$ cat config.mk
export PLATFORM = asap7
export DESIGN_NAME = rr_reg_arbiter
export DESIGN_NICKNAME = d
export VERILOG_FILES = /design/src/rtl/rr_reg_arbiter_pkg.sv /design/src/rtl/rr_reg_arbiter_rr_pick.sv /design/src/rtl/rr_reg_arbiter.sv
export SDC_FILE = /design/constraint.sdc
export NUM_CORES = 1
export LEC_CHECK = 0
export BUFFER_PORTS_ARGS = -buffer_cell BUFx2_ASAP7_75t_R
export CAP_MARGIN = 20
export CORE_ASPECT_RATIO = 1.1
export CORE_UTILIZATION = 51
export CORNER = TC
export DETAILED_ROUTE_END_ITERATION = 6
export PLACE_DENSITY = 0.8
export SETUP_SLACK_MARGIN = 30.0
export SLEW_MARGIN = 20
export SYNTH_ARGS = -nofsm -noshare
export SYNTH_HDL_FRONTEND = slang
export SYNTH_SLANG_ARGS = --single-unit
$ cat constraint.sdc
# times in ps, capacitances in fF
create_clock -name clk -period 310 [get_ports clk]
set_input_delay 62 -clock clk [delete_from_list [all_inputs] [get_ports clk]]
set_output_delay 62 -clock clk [all_outputs]
set_load 5 [all_outputs]
$ cat src/rtl/rr_reg_arbiter_pkg.sv
// -----------------------------------------------------------------------------
// rr_reg_arbiter_pkg
// Shared definitions for the round-robin register-write arbiter:
//   - state_t          : FSM state encoding (IDLE / GRANT / DONE)
//   - DEF_N_REQ        : default number of requesters
//   - DEF_DATA_W       : default width of the shared register
// -----------------------------------------------------------------------------
package rr_reg_arbiter_pkg;

  localparam int DEF_N_REQ  = 4;
  localparam int DEF_DATA_W = 8;

  typedef enum logic [1:0] {
    ST_IDLE  = 2'd0,
    ST_GRANT = 2'd1,
    ST_DONE  = 2'd2
  } state_t;

endpackage : rr_reg_arbiter_pkg

$ cat src/rtl/rr_reg_arbiter_rr_pick.sv
// -----------------------------------------------------------------------------
// rr_pick
// Combinational round-robin winner search. Finds the first set request bit
// starting at i_ptr and wrapping past N_REQ-1 back to 0.
// Ports:
//   i_req   [N_REQ-1:0]  request lines
//   i_ptr   [IDX_W-1:0]  highest-priority index for this search
//   o_found              at least one request is set
//   o_w     [IDX_W-1:0]  winner index (0 when nothing is found)
// -----------------------------------------------------------------------------
module rr_pick
  import rr_reg_arbiter_pkg::*;
#(
  parameter  int N_REQ = DEF_N_REQ,
  localparam int IDX_W = $clog2(N_REQ)
) (
  input  logic [N_REQ-1:0] i_req,
  input  logic [IDX_W-1:0] i_ptr,
  output logic             o_found,
  output logic [IDX_W-1:0] o_w
);

  // Rotating a doubled copy right by ptr puts request ptr at bit 0,
  // ptr+1 at bit 1, ... so a plain lowest-bit-first search gives the
  // round-robin order without any modulo on the request index.
  logic [2*N_REQ-1:0] w_dbl;
  logic [2*N_REQ-1:0] w_shift;
  logic [N_REQ-1:0]   w_rot;

  assign w_dbl   = {i_req, i_req};
  assign w_shift = w_dbl >> i_ptr;
  assign w_rot   = w_shift[N_REQ-1:0];

  always_comb begin
    int sum;
    // NOTE: every variable written in a combinational block gets a default
    // before any conditional assignment, otherwise a latch is inferred.
    o_found = 1'b0;
    o_w     = '0;
    sum     = 0;
    // Walk from the far end down so the offset nearest ptr is written last.
    for (int j = N_REQ - 1; j >= 0; j--) begin
      if (w_rot[j]) begin
        o_found = 1'b1;
        sum     = int'(i_ptr) + j;
        if (sum >= N_REQ) begin
          sum = sum - N_REQ;
        end
        o_w = IDX_W'(sum);
      end
    end
  end

endmodule : rr_pick

$ cat src/rtl/rr_reg_arbiter.sv
// -----------------------------------------------------------------------------
// rr_reg_arbiter
// Round-robin write arbiter in front of one shared DATA_W-bit register. A
// transfer takes three cycles: IDLE picks a winner and raises gnt, GRANT
// loads the winner's data and raises ack, DONE lets the requester see ack
// before the next arbitration.
// Ports:
//   clk                    clock, all state changes on the rising edge
//   reset                  synchronous active-high reset
//   req     [N_REQ-1:0]    request lines, held high until ack
//   wdata   [N_REQ*DATA_W] flattened write data, slice i for requester i
//   gnt     [N_REQ-1:0]    registered one-hot grant (zero when idle)
//   ack     [N_REQ-1:0]    registered one-cycle write-done pulse
//   q       [DATA_W-1:0]   shared register contents
//   q_owner [IDX_W-1:0]    index of the requester that last wrote q
//   busy                   high in GRANT and DONE
// -----------------------------------------------------------------------------
module rr_reg_arbiter
  import rr_reg_arbiter_pkg::*;
#(
  parameter  int N_REQ  = DEF_N_REQ,
  parameter  int DATA_W = DEF_DATA_W,
  localparam int IDX_W  = $clog2(N_REQ)
) (
  input  logic                    clk,
  input  logic                    reset,
  input  logic [N_REQ-1:0]        req,
  input  logic [N_REQ*DATA_W-1:0] wdata,
  output logic [N_REQ-1:0]        gnt,
  output logic [N_REQ-1:0]        ack,
  output logic [DATA_W-1:0]       q,
  output logic [IDX_W-1:0]        q_owner,
  output logic                    busy
);

  state_t              r_state,  w_state_nxt;
  logic [IDX_W-1:0]    r_ptr,    w_ptr_nxt;
  logic [IDX_W-1:0]    r_w,      w_w_nxt;
  logic [N_REQ-1:0]    r_gnt,    w_gnt_nxt;
  logic [N_REQ-1:0]    r_ack,    w_ack_nxt;
  logic [DATA_W-1:0]   r_q,      w_q_nxt;
  logic [IDX_W-1:0]    r_owner,  w_owner_nxt;
  logic                r_busy,   w_busy_nxt;

  logic                w_found;
  logic [IDX_W-1:0]    w_pick;
  logic [N_REQ-1:0]    w_pick_onehot;
  logic [N_REQ-1:0]    w_held_onehot;
  logic [DATA_W-1:0]   w_slice;
  logic [IDX_W-1:0]    w_ptr_inc;

  rr_pick #(
    .N_REQ (N_REQ)
  ) u_pick (
    .i_req   (req),
    .i_ptr   (r_ptr),
    .o_found (w_found),
    .o_w     (w_pick)
  );

  // One-hot decodes and the winner's data slice, selected by index compare
  // so no variable-width arithmetic appears in a part-select.
  always_comb begin
    w_pick_onehot = '0;
    w_held_onehot = '0;
    w_slice       = '0;
    for (int i = 0; i < N_REQ; i++) begin
      w_pick_onehot[i] = (w_pick == IDX_W'(i));
      w_held_onehot[i] = (r_w == IDX_W'(i));
      if (r_w == IDX_W'(i)) begin
        w_slice = wdata[i*DATA_W +: DATA_W];
      end
    end
  end

  // Explicit wrap so a non-power-of-two N_REQ never lets ptr reach N_REQ.
  assign w_ptr_inc = (r_w == IDX_W'(N_REQ - 1)) ? '0 : r_w + IDX_W'(1);

  always_comb begin
    w_state_nxt = r_state;
    w_ptr_nxt   = r_ptr;
    w_w_nxt     = r_w;
    w_gnt_nxt   = r_gnt;
    w_ack_nxt   = r_ack;
    w_q_nxt     = r_q;
    w_owner_nxt = r_owner;
    w_busy_nxt  = r_busy;

    unique case (r_state)
      ST_IDLE: begin
        if (w_found) begin
          w_w_nxt     = w_pick;
          w_gnt_nxt   = w_pick_onehot;
          w_busy_nxt  = 1'b1;
          w_state_nxt = ST_GRANT;
        end
      end

      ST_GRANT: begin
        w_gnt_nxt = '0;
        if (req[r_w]) begin
          w_q_nxt     = w_slice;
          w_owner_nxt = r_w;
          w_ack_nxt   = w_held_onehot;
          w_ptr_nxt   = w_ptr_inc;
          w_state_nxt = ST_DONE;
        end else begin
          // Requester withdrew: drop the grant, leave q and ptr untouched.
          w_busy_nxt  = 1'b0;
          w_state_nxt = ST_IDLE;
        end
      end

      ST_DONE: begin
        // No arbitration here: the winner's req is still high this cycle
        // and would be re-granted as a stale request.
        w_ack_nxt   = '0;
        w_busy_nxt  = 1'b0;
        w_state_nxt = ST_IDLE;
      end

      default: begin
        w_gnt_nxt   = '0;
        w_ack_nxt   = '0;
        w_busy_nxt  = 1'b0;
        w_state_nxt = ST_IDLE;
      end
    endcase
  end

  always_ff @(posedge clk) begin
    // NOTE: sequential state uses non-blocking assignment so every register
    // samples pre-edge values regardless of statement order.
    if (reset) begin
      r_state <= ST_IDLE;
      r_ptr   <= '0;
      r_w     <= '0;
      r_gnt   <= '0;
      r_ack   <= '0;
      r_q     <= '0;
      r_owner <= '0;
      r_busy  <= 1'b0;
    end else begin
      r_state <= w_state_nxt;
      r_ptr   <= w_ptr_nxt;
      r_w     <= w_w_nxt;
      r_gnt   <= w_gnt_nxt;
      r_ack   <= w_ack_nxt;
      r_q     <= w_q_nxt;
      r_owner <= w_owner_nxt;
      r_busy  <= w_busy_nxt;
    end
  end

  assign gnt     = r_gnt;
  assign ack     = r_ack;
  assign q       = r_q;
  assign q_owner = r_owner;
  assign busy    = r_busy;

endmodule : rr_reg_arbiter
==> results of run 1 <==
-- per-stage QoR --
| step | power [µW] | setup slack (ps) | area [µm²] |
|---|---|---|---|
| final | 298 | 39.3 | 26.4 |
| after global routing | 306 | 30.2 | 26.4 |
| after CTS | 298 | 34.7 | 26.3 |
| after detailed placement | 228 | 22.7 | 25.7 |
| after global placement | 228 | 26.2 | 25.7 |
| after floorplan | 209 | 46.7 | 20.9 |
-- what timing repair did --
action / CTS / global route
setup endpoints to repair: 1 / 9
resized for setup: 1 / 2
setup buffers: 0 / 1
-- flip-flops by register name (all words and copies together) (netlist names) --
name and cells:
ack 4, busy 1, gnt 4, q 8, q_owner 2, r_ptr 2
r_state 2, r_w 2
-- how the worst min path moves through the flow --
| stage | start | end | slack (ps) | cells after the start |
|---|---|---|---|---|
| after global routing | reset | gnt[0] | 20 | 2 |
| after floorplan | q_owner[0] | q_owner[0] | 56 | 1 |
| after CTS | reset | busy | 21 | 2 |
| after detailed placement | q_owner[0] | q_owner[0] | 61 | 1 |
| final | reset | busy | 22 | 2 |
| after global placement | q_owner[0] | q_owner[0] | 62 | 1 |
-- cell families after synthesis --
logic type | synth area share (%)
AND/OR/NAND/NOR | 23.1
AO/OA/AOI/OAI | 29.4
buffers and inverters | 11.8
flip-flops | 34.9
XOR/XNOR | 0.768
-- final cells by class --
type                    instances  area (µm²)
fillers                       224        12.7
multi-input cells             108        11.1
flip-flops and latches         25        7.30
repair buffers                 62        4.64
well taps                      48        1.40
inverters                      30        1.31
clock buffers                   4       0.656
-- power by group --
part	internal (µW)	switching [µW]	leakage, µW
Clock	42.0	31.5	0.000921
Combinational	54.5	51.6	0.0164
Sequential	110	8.74	0.00563
Total	207	91.8	0.0230
-- synthesized netlist by cell type (all sizes together) (2+ instances only) --
cell type / number / area [µm²]
BUF: 11 / 1.15
OA33: 2 / 0.292
AND2: 17 / 1.49
NAND2: 17 / 1.55
OR2: 2 / 0.175
OR4: 2 / 0.204
NOR2: 7 / 0.612
OA222: 7 / 1.22
AO21: 15 / 1.31
INV: 30 / 1.31
AO32: 3 / 0.350
DFFHQN: 25 / 7.29
OA211: 15 / 1.75
OR3: 3 / 0.262
AND3: 5 / 0.437
OA21: 8 / 0.816
-- worst reg2reg max path: cells and delay by family, from the launching register on --
kind | cells | stage delay [ps]
flip-flops | 1 | 80
AND/OR/NAND/NOR | 3 | 74
AO/OA/AOI/OAI | 2 | 67
buffers and inverters | 1 | 38
-- layer usage --
layer | up-vias | part of all wire [%] | global-route usage (%)
M7 | - | 0 | 0
M6 | 0 | 0 | 0
M5 | 0 | 7.1 | 4.38
M4 | 34 | 9.4 | 2.89
M3 | 95 | 45 | 13.9
M2 | 923 | 38 | 16.4
M1 | 706 | - | -
==> tab_implementation.tex, run 1 <==
\begin{tabular}{lr}
\hline
Metric & Value \\
\hline
\multicolumn{2}{l}{\textbf{Worst setup path}} \\
Cell type with the highest occurrence count on the critical path & OA211x2\_ASAP7\_75t\_R \\
Type of element capturing the critical path & flip-flop \\
Setup slack on the worst flop-to-flop path & 39 ps \\
Ordered cell list for the critical path & NAND2x2, OA211x2, OR4x1, BUFx5, NAND2x1, OA211x2 \\
Critical path data required time & 350 ps \\
Cell with the biggest individual delay on the critical path & DFFHQNx2\_ASAP7\_75t\_R \\
Delay-heaviest family, CP & flip-flops \\
Startpoint-to-endpoint class of the critical path & flip-flop to flip-flop \\
Number of gates on the worst path with buffers counted & 6 \\
Total buffers and inverters traversed by the critical path & 1 \\
Number of cells on the worst reg-to-reg path & 6 \\
Start point of the critical path & r\_w[1] \\
Critical path fanouts, max & 20 \\
Critical path startpoint category & flip-flop \\
Worst r2r src & r\_w[1] \\
Max incr delay on CP & roughly 80 ps \\
Crit path capture & q[3] \\
Signal arrival time at the worst endpoint & $\sim$310 ps \\
Worst flop-to-flop path endpoint & q[3] \\
\multicolumn{2}{l}{\textbf{Global route}} \\
Global route overflow & 0 \\
Vias in the first global route & approximately 1700 \\
Largest net degree at the start of global routing & 22 \\
Wire length of the first global-routing pass & 701 µm \\
Total global-route track usage & 7.63\% \\
\multicolumn{2}{l}{\textbf{CTS}} \\
H-tree depth & 1 \\
Number of buffers created by CTS & 3 \\
Count of clock tree sinks & 25 \\
Number of buffers added to fix hold violations after cts & 0 \\
Buffer cell driving the clock tree root & BUFx2\_ASAP7\_75t\_R \\
Maximum number of buffers from clock root to sink & 2 \\
Clock tree from TritonCTS & built \\
Post-CTS clock slew at the launch and capture registers of the worst setup and hold paths & 47 ps \\
Later-pin clock latency in the skew report & 52 ps \\
\multicolumn{2}{l}{\textbf{Logic synthesis}} \\
Post-synth design cell area & 20.9 µm² \\
Ys async rst share & 0\% \\
Count of cell types in the netlist & 25 \\
Net count after synthesis & 212 \\
Average footprint of a synthesized cell & between 0.1 and 0.15 µm² \\
Dominant synthesized flop cell & DFFHQNx1\_ASAP7\_75t\_R \\
Sequential cell area fraction in the yosys report & 34.9\% \\
Synthesis-stage register bit count & 25 \\
Number of warnings printed during yosys synthesis & 1 \\
Synthesized instance count & 174 \\
\multicolumn{2}{l}{\textbf{Timing}} \\
Unrepaired setup endpoints after global routing & false \\
Setup\_tns & 0 ps \\
Final critical path time including I/O delays and setup & between 200 and 300 ps \\
Fmax & 3690 MHz \\
Number of hold violations in the final report & 0 \\
Slew of the pin with the lowest slew margin & around 130 ps \\
Setup violations, final & 0 \\
Final Skew & roughly 5.1 ps \\
Worst relative slew slack & 59.9\% \\
Crit share post-route & 87.3\% \\
Worst hold slack after final layout & 21.7 ps \\
Number of pins exceeding their max-slew limit in the final report & 0 \\
\multicolumn{2}{l}{\textbf{Cells and area}} \\
Non-filler instance count after layout & 277 \\
Post-synthesis to final-layout area growth & 26.6\% \\
Most frequent cells in the layout & BUFx2\_ASAP7\_75t\_R (59), INVx1\_ASAP7\_75t\_R (30), DFFHQNx1\_ASAP7\_75t\_R (24) \\
Share of the core filled with cells in the final layout & 67.5\% \\
Fraction of final layout cells with drive strength greater than 1 & 52.4\% \\
Number of inserted diodes & 0 \\
Commonest non-fill, non-tap cell in the layout & BUFx2\_ASAP7\_75t\_R \\
Total number of nets in the final design & about 270 \\
\multicolumn{2}{l}{\textbf{Drt}} \\
DRC marker count from the first detailed-route iteration & 37 \\
Via density per instance & approximately 6.3 \\
Routed via count & 1758 \\
Final routed DRC violation total & 0 \\
Detail Route Antenna Nets & 0 \\
Length of routed wiring on M2 & approximately 160 µm \\
Average routed wire per standard cell & about 1.6 µm \\
Routed Wire Length & 434 µm \\
Number of detailed-route iterations in the first pass & 3 \\
DR WL M3 & slightly below 200 µm \\
Wire length on M4 & just over 40 µm \\
\multicolumn{2}{l}{\textbf{Worst hold path}} \\
Type of the worst min-delay path & input pin to flip-flop \\
\multicolumn{2}{l}{\textbf{Floorplanning}} \\
Height of the die & 8.71 µm \\
Core region area & 39.2 µm² \\
Number of placement rows & 24 \\
Initial cell density of the core & 53.3\% \\
Die outline width & 8.10 µm \\
Area of the die & 70.6 µm² \\
Number of top-level design ports & 57 \\
\multicolumn{2}{l}{\textbf{Power}} \\
Total power per unit cell area & 11300 nW/µm² \\
VDD IR-drop max & 2980 µV \\
Static leakage power & 0.0230 µW \\
\multicolumn{2}{l}{\textbf{Place}} \\
Cell total after placement & between 200 and 300 \\
Count of input and output buffers & 56 \\
Post-DP HPWL & between 300 and 400 µm \\
GPL Wtd Cong & $\sim$0.5 \\
\multicolumn{2}{l}{\textbf{Run}} \\
Number of maximum-capacitance constraint violations & 0 \\
\multicolumn{2}{l}{\textbf{Run status}} \\
Run status & complete, no violations \\
\hline
\end{tabular}
Note: power is estimated with default switching activity, not from simulation.
==> run 2: changes to the inputs <==
Settings changed: CORE_UTILIZATION 51 to 52, CTS_BUF_LIST set to BUFx4_ASAP7_75t_R BUFx8_ASAP7_75t_R, PLACE_DENSITY 0.8 to 0.82.
==> tab_implementation.tex, run 2 (same netlist as run 1, synthesis figures left out) <==
\begin{tabular}{lr}
\hline
Metric & Value \\
\hline
\multicolumn{2}{l}{\textbf{Power}} \\
Part of the power in registers & 43.6\% (+3.8 points) \\
Portion of total power attributed to the clock network & 17.6\% (-7.0 points) \\
Switching power & 90.0 µW (-2.0\%) \\
Comb power frac & 38.8\% (+3.2 points) \\
Total power per unit cell area & 10500 nW/µm² (-7.4\%) \\
Sw frac & 32.9\% (+2.1 points) \\
Static leakage power & 0.0224 µW (-2.3\%) \\
Internal Dissipation & 183 µW (-11\%) \\
VDD IR-drop max & 2130 µV (-28\%) \\
\multicolumn{2}{l}{\textbf{Place}} \\
GPL Wtd Cong & 0.514 (+3.5\%) \\
Setup Slack @ Placement & 23.0 ps (+0.301 ps) \\
Count of input and output buffers & 56 (unchanged) \\
Post-DP HPWL & 334 µm (+0.91\%) \\
\multicolumn{2}{l}{\textbf{Cells and area}} \\
Filler instances & 220 (-1.8\%) \\
Post-synthesis to final-layout area growth & 25.2\% \\
Total number of nets in the final design & 268 (unchanged) \\
Share of the core filled with cells in the final layout & 67.3\% (-0.14 points) \\
Sequential standard cell area & 7.30 µm² (unchanged) \\
Most frequent cells in the layout & BUFx2\_ASAP7\_75t\_R (56), INVx1\_ASAP7\_75t\_R (30), DFFHQNx1\_ASAP7\_75t\_R (24) \\
Commonest non-fill, non-tap cell in the layout & BUFx2\_ASAP7\_75t\_R \\
Number of inserted diodes & 0 (unchanged) \\
Fraction of final layout cells with drive strength greater than 1 & 52.4\% (unchanged) \\
Number of flip-flops in the largest register & 8 (unchanged) \\
Area of combinational cells with multiple inputs & 11.1 µm² (unchanged) \\
\multicolumn{2}{l}{\textbf{Timing}} \\
Setup violations, final & 0 (unchanged) \\
Crit share post-route & 86.3\% (-1.1 points) \\
Final setup slack of the worst path & 42.6 ps (+3.30 ps) \\
Worst relative slew slack & 62.0\% (+2.1 points) \\
Number of pins exceeding their max-slew limit in the final report & 0 (unchanged) \\
Slew of the pin with the lowest slew margin & 122 ps (-6.82 ps) \\
Final Skew & 3.36 ps (-1.74 ps) \\
Number of hold violations in the final report & 0 (unchanged) \\
Final critical path time including I/O delays and setup & 267 ps (-3.30 ps) \\
Setup\_tns & 0 ps (unchanged) \\
Fmax & 3740 MHz (+1.2\%) \\
Unrepaired setup endpoints after global routing & false \\
\multicolumn{2}{l}{\textbf{Worst setup path}} \\
Type of element capturing the critical path & flip-flop \\
Cell type with the highest occurrence count on the critical path & OA211x2\_ASAP7\_75t\_R \\
Total buffers and inverters traversed by the critical path & 1 (unchanged) \\
Critical path startpoint category & flip-flop \\
Max incr delay on CP & 78 ps (-2 ps) \\
Critical path fanouts, max & 20 (unchanged) \\
Signal arrival time at the worst endpoint & 312 ps (about the same) \\
Startpoint-to-endpoint class of the critical path & flip-flop to flip-flop \\
Delay-heaviest family, CP & flip-flops \\
Cell with the biggest individual delay on the critical path & DFFHQNx2\_ASAP7\_75t\_R \\
Critical path data required time & 355 ps (+5 ps) \\
Ordered cell list for the critical path & NAND2x2, OA211x2, OR4x1, BUFx4f, NAND2x1, OA211x2 \\
\multicolumn{2}{l}{\textbf{Drt}} \\
DRC marker count from the first detailed-route iteration & 19 (-49\%) \\
Final routed DRC violation total & 0 (unchanged) \\
Detail Route Antenna Nets & 0 (unchanged) \\
Routed via count & 1724 (-1.9\%) \\
Average routed wire per standard cell & 1.53 µm (-2.1\%) \\
Via density per instance & 6.22 (-1.9\%) \\
Number of detailed-route iterations in the first pass & 2 (-1) \\
Routed Wire Length & 425 µm (-2.1\%) \\
\multicolumn{2}{l}{\textbf{Run}} \\
Number of maximum-capacitance constraint violations & 0 (unchanged) \\
\multicolumn{2}{l}{\textbf{Floorplanning}} \\
Number of top-level design ports & 57 (unchanged) \\
Area of the die & 69.5 µm² (-1.5\%) \\
Number of placement rows & 24 (unchanged) \\
Initial cell density of the core & 53.8\% (+0.48 points) \\
Height of the die & 8.65 µm (-0.75\%) \\
Core region area & 38.8 µm² (-0.89\%) \\
Die outline width & 8.04 µm (-0.73\%) \\
\multicolumn{2}{l}{\textbf{Global route}} \\
Vias in the first global route & 1503 (-9.9\%) \\
Global route overflow & 0 (unchanged) \\
Wire length of the first global-routing pass & 686 µm (-2.1\%) \\
Largest net degree at the start of global routing & 22 (unchanged) \\
Total global-route track usage & 7.62\% (-0.014 points) \\
\multicolumn{2}{l}{\textbf{CTS}} \\
H-tree depth & 1 (unchanged) \\
Count of clock tree sinks & 25 (unchanged) \\
Number of buffers created by CTS & 3 (unchanged) \\
Later-pin clock latency in the skew report & 55 ps (+3 ps) \\
Post-CTS clock slew at the launch and capture registers of the worst setup and hold paths & 28 ps (-20 ps) \\
Maximum number of buffers from clock root to sink & 2 (unchanged) \\
Buffer cell driving the clock tree root & BUFx4\_ASAP7\_75t\_R \\
Number of buffers added to fix hold violations after cts & 0 (unchanged) \\
Clock tree from TritonCTS & built \\
\multicolumn{2}{l}{\textbf{Worst hold path}} \\
Type of the worst min-delay path & input pin to flip-flop \\
\multicolumn{2}{l}{\textbf{Run status}} \\
Run status & complete, no violations \\
\hline
\end{tabular}
## run 2: what timing repair did
| item | 4_1_cts | 5_1_grt |
|---|---|---|
| gates resized for setup | 1 | 1 |
| setup buffers | 0 | 1 |
| gates cloned | 0 | 0 |
| endpoints found under the setup margin | 2 | 1 |
## run 2: per-layer routing
metal,wire length [µm],vias up,track usage [%]
M7,0,-,0
M6,0,0,0
M5,32,0,4.48
M4,42,31,2.52
M3,194,113,14.2
M2,156,874,16.2
M1,-,706,-
## run 2: through the flow
stage | cells | instance area, µm² | total power (µW) | hold slack (ps)
after floorplan | 174 | 20.9 | 209 | 55.8
after global placement | 272 | 25.7 | 228 | 59.5
after detailed placement | 272 | 25.7 | 228 | 58.6
after CTS | 276 | 26.0 | 273 | 22.5
after global routing | 277 | 26.2 | 282 | 22.0
final | 277 | 26.2 | 273 | 22.4
## run 2: power groups by stage
stage / Sequential [µW] / Clock (µW) / Combinational, µW
2_1_floorplan: 120 / 0 / 88.7
3_3_place_gp: 123 / 0 / 104
3_5_place_dp: 123 / 0 / 105
4_1_cts: 119 / 48.5 / 105
5_1_grt: 120 / 51.4 / 111
6_report: 119 / 48.2 / 106
## run 2: worst reg2reg max path: cells and delay by family (launching register included)
family,cells,stage delay [ps]
compound gates,2,68
simple gates,3,77
buf+inv,1,36
flops,1,78
## run 2: cell type report
| cell class | count | share of cell area (%) |
|---|---|---|
| repair buffers | 62 | 17.7 |
| flip-flops and latches | 25 | 27.9 |
| inverters | 30 | 5.02 |
| well taps | 48 | 5.35 |
| clock inverters | 1 | 0.223 |
| clock buffers | 3 | 1.17 |
| multi-input cells | 108 | 42.6 |
## run 2: path summary, 6_finish.rpt
path                                 start  cells past startpoint          to  slack (ps)
worst max register to register      r_w[1]                      6  q_owner[1]          43
worst min-delay path                 reset                      2        busy          22
worst min register to register  q_owner[0]                      1  q_owner[0]          59
worst max-delay path                r_w[1]                      6  q_owner[1]          43
==> run 3: changes to the inputs <==
Settings changed: CELL_PAD_IN_SITES_DETAIL_PLACEMENT set to 0, CELL_PAD_IN_SITES_GLOBAL_PLACEMENT set to 2, CORE_UTILIZATION 52 to 31, PLACE_DENSITY 0.82 to 0.81.
==> tab_implementation.tex, run 3 (same netlist as run 1, synthesis figures left out) <==
\begin{tabular}{lr}
\hline
Metric & Value \\
\hline
\multicolumn{2}{l}{\textbf{Floorplanning}} \\
Height of the die & 10.6 µm (+23\%) \\
Core region area & 65.1 µm² (+68\%) \\
Die outline width & 9.83 µm (+22\%) \\
Number of top-level design ports & 57 (unchanged) \\
Initial cell density of the core & 32.1\% (-22 points) \\
Number of placement rows & 31 (+29\%) \\
Area of the die & 104 µm² (+50\%) \\
\multicolumn{2}{l}{\textbf{Drt}} \\
Average routed wire per standard cell & 1.61 µm (+5.0\%) \\
Via density per instance & 5.86 (-5.8\%) \\
Routed via count & 1688 (-2.1\%) \\
Wire length on M4 & 39 µm (-7.1\%) \\
DRC marker count from the first detailed-route iteration & 54 (+35) \\
Routed Wire Length & 464 µm (+9.2\%) \\
Length of routed wiring on M2 & 171 µm (+9.6\%) \\
Number of detailed-route iterations in the first pass & 4 (+2) \\
DR WL M3 & 210 µm (+8.2\%) \\
Final routed DRC violation total & 0 (unchanged) \\
Detail Route Antenna Nets & 0 (unchanged) \\
\multicolumn{2}{l}{\textbf{Timing}} \\
Crit share post-route & 86.0\% (-0.24 points) \\
Number of pins exceeding their max-slew limit in the final report & 0 (unchanged) \\
Unrepaired setup endpoints after global routing & false \\
Slew of the pin with the lowest slew margin & 126 ps (+4.57 ps) \\
Final Skew & 2.64 ps (-0.719 ps) \\
Setup\_tns & 0 ps (unchanged) \\
Final setup slack of the worst path & 43.3 ps (+0.740 ps) \\
Final critical path time including I/O delays and setup & 267 ps (-0.740 ps) \\
Worst relative slew slack & 60.6\% (-1.4 points) \\
Setup violations, final & 0 (unchanged) \\
Fmax & 3750 MHz (+0.28\%) \\
Number of hold violations in the final report & 0 (unchanged) \\
\multicolumn{2}{l}{\textbf{Run}} \\
Number of maximum-capacitance constraint violations & 0 (unchanged) \\
\multicolumn{2}{l}{\textbf{Cells and area}} \\
Number of flip-flops in the largest register & 8 (unchanged) \\
Filler instances & 358 (+63\%) \\
Fraction of final layout cells with drive strength greater than 1 & 52.2\% (-0.19 points) \\
Non-Filler Cell Area, Final & 26.4 µm² (+0.89\%) \\
Number of inserted diodes & 0 (unchanged) \\
Total number of nets in the final design & 265 (-1.1\%) \\
Most frequent cells in the layout & BUFx2\_ASAP7\_75t\_R (56), INVx1\_ASAP7\_75t\_R (29), DFFHQNx1\_ASAP7\_75t\_R (24) \\
Post-synthesis to final-layout area growth & 26.3\% \\
Share of the core filled with cells in the final layout & 40.5\% (-27 points) \\
Commonest non-fill, non-tap cell in the layout & BUFx2\_ASAP7\_75t\_R \\
\multicolumn{2}{l}{\textbf{Worst setup path}} \\
Setup slack on the worst flop-to-flop path & 43 ps (about the same) \\
Number of cells on the worst reg-to-reg path & 6 (unchanged) \\
Crit path capture & q[2] \\
Critical path data required time & 353 ps (-2 ps) \\
Startpoint-to-endpoint class of the critical path & flip-flop to flip-flop \\
Signal arrival time at the worst endpoint & 309 ps (-3 ps) \\
Worst r2r src & r\_w[1] \\
Start point of the critical path & r\_w[1] \\
Critical path fanouts, max & 25 (+25\%) \\
Worst flop-to-flop path endpoint & q[2] \\
Critical path startpoint category & flip-flop \\
Type of element capturing the critical path & flip-flop \\
\multicolumn{2}{l}{\textbf{Place}} \\
Post-DP HPWL & 360 µm (+7.9\%) \\
Count of input and output buffers & 56 (unchanged) \\
Setup Slack @ Placement & 32.0 ps (+9.00 ps) \\
GPL Wtd Cong & 0.500 (-2.7\%) \\
Placement-stage cell area & 26.0 µm² (+1.1\%) \\
\multicolumn{2}{l}{\textbf{CTS}} \\
Post-CTS clock slew at the launch and capture registers of the worst setup and hold paths & 26 ps (about the same) \\
Maximum number of buffers from clock root to sink & 2 (unchanged) \\
Number of buffers created by CTS & 3 (unchanged) \\
Count of clock tree sinks & 25 (unchanged) \\
Clock tree from TritonCTS & built \\
Number of buffers inserted by post-CTS setup repair & 0 (unchanged) \\
H-tree depth & 1 (unchanged) \\
Buffer cell driving the clock tree root & BUFx4\_ASAP7\_75t\_R \\
Later-pin clock latency in the skew report & 54 ps (about the same) \\
\multicolumn{2}{l}{\textbf{Worst hold path}} \\
Worst Min Path Start & reset \\
Type of the worst min-delay path & input pin to flip-flop \\
\multicolumn{2}{l}{\textbf{Power}} \\
Switching power & 88.6 µW (-1.5\%) \\
Portion of total power attributed to the clock network & 18.8\% (+1.2 points) \\
VDD IR-drop max & 1970 µV (-7.6\%) \\
Static leakage power & 0.0222 µW (-1.1\%) \\
Total power per unit cell area & 10400 nW/µm² (-0.12\%) \\
Sw frac & 32.2\% (-0.76 points) \\
Internal Dissipation & 187 µW (+1.9\%) \\
Comb power frac & 37.9\% (-0.9 points) \\
Part of the power in registers & 43.4\% (-0.2 points) \\
\multicolumn{2}{l}{\textbf{Global route}} \\
Largest net degree at the start of global routing & 26 (+18\%) \\
Total global-route track usage & 5.43\% (-2.2 points) \\
Wire length of the first global-routing pass & 725 µm (+5.7\%) \\
Vias in the first global route & 1694 (+13\%) \\
Global route overflow & 0 (unchanged) \\
\multicolumn{2}{l}{\textbf{Run status}} \\
Run status & complete, no violations \\
\hline
\end{tabular}
==> run 3: worst min path at each step <==
stage | slack [ps] | cells after the start | endpoint
global route | 22 | 2 | busy
floorplan | 56 | 1 | q_owner[0]
global placement | 60 | 1 | q_owner[0]
CTS | 23 | 2 | busy
detailed placement | 62 | 1 | q_owner[0]
finish | 24 | 2 | busy
==> run 3: worst max-delay path, cell delays in order, from the launching register on <==
cell                  delay (ps)
DFFHQNx2_ASAP7_75t_R          79
NAND2x2_ASAP7_75t_R           13
OA211x2_ASAP7_75t_R           40
OR4x1_ASAP7_75t_R             42
BUFx6f_ASAP7_75t_R            30
NAND2x1_ASAP7_75t_R           17
OA211x2_ASAP7_75t_R           27
==> run 3: power by group through the flow <==
stage / Combinational, µW / Clock [µW] / Sequential [µW]
5_1_grt: 110 / 55.4 / 120
4_1_cts: 105 / 52.8 / 119
3_3_place_gp: 105 / 0 / 123
6_report: 104 / 51.7 / 120
2_1_floorplan: 88.7 / 0 / 120
3_5_place_dp: 105 / 0 / 124
==> run 3: timing repair <==
action,in CTS,in global routing
setup endpoints to repair,0,9
endpoints found under the hold margin,0,0
hold buffers,0,0
gates resized for setup,0,2
==> run 3: final cells by class <==
cell class	count	area (µm²)	area share (%)
repair buffers	59	4.40	16.7
well taps	62	1.81	6.85
clock buffers	4	0.408	1.55
inverters	30	1.33	5.03
multi-input cells	108	11.1	42.2
flip-flops and latches	25	7.30	27.7
==> run 3: through the flow <==
| stage | cells | hold WS [ps] | power [µW] |
|---|---|---|---|
| 2_1_floorplan | 174 | 55.8 | 209 |
| 3_3_place_gp | 284 | 59.9 | 229 |
| 3_5_place_dp | 284 | 61.7 | 228 |
| 4_1_cts | 288 | 22.6 | 277 |
| 5_1_grt | 288 | 22.3 | 285 |
| 6_report | 288 | 23.5 | 276 |
==> run 3: metal layers <==
layer	vias to the layer above	global-route usage, %	part of all wire [%]
M3	98	10.8	45
M1	700	-	-
M2	850	10.9	37
M6	0	0	0
M5	0	3.19	9.1
M4	40	1.70	8.4
M7	-	0	0
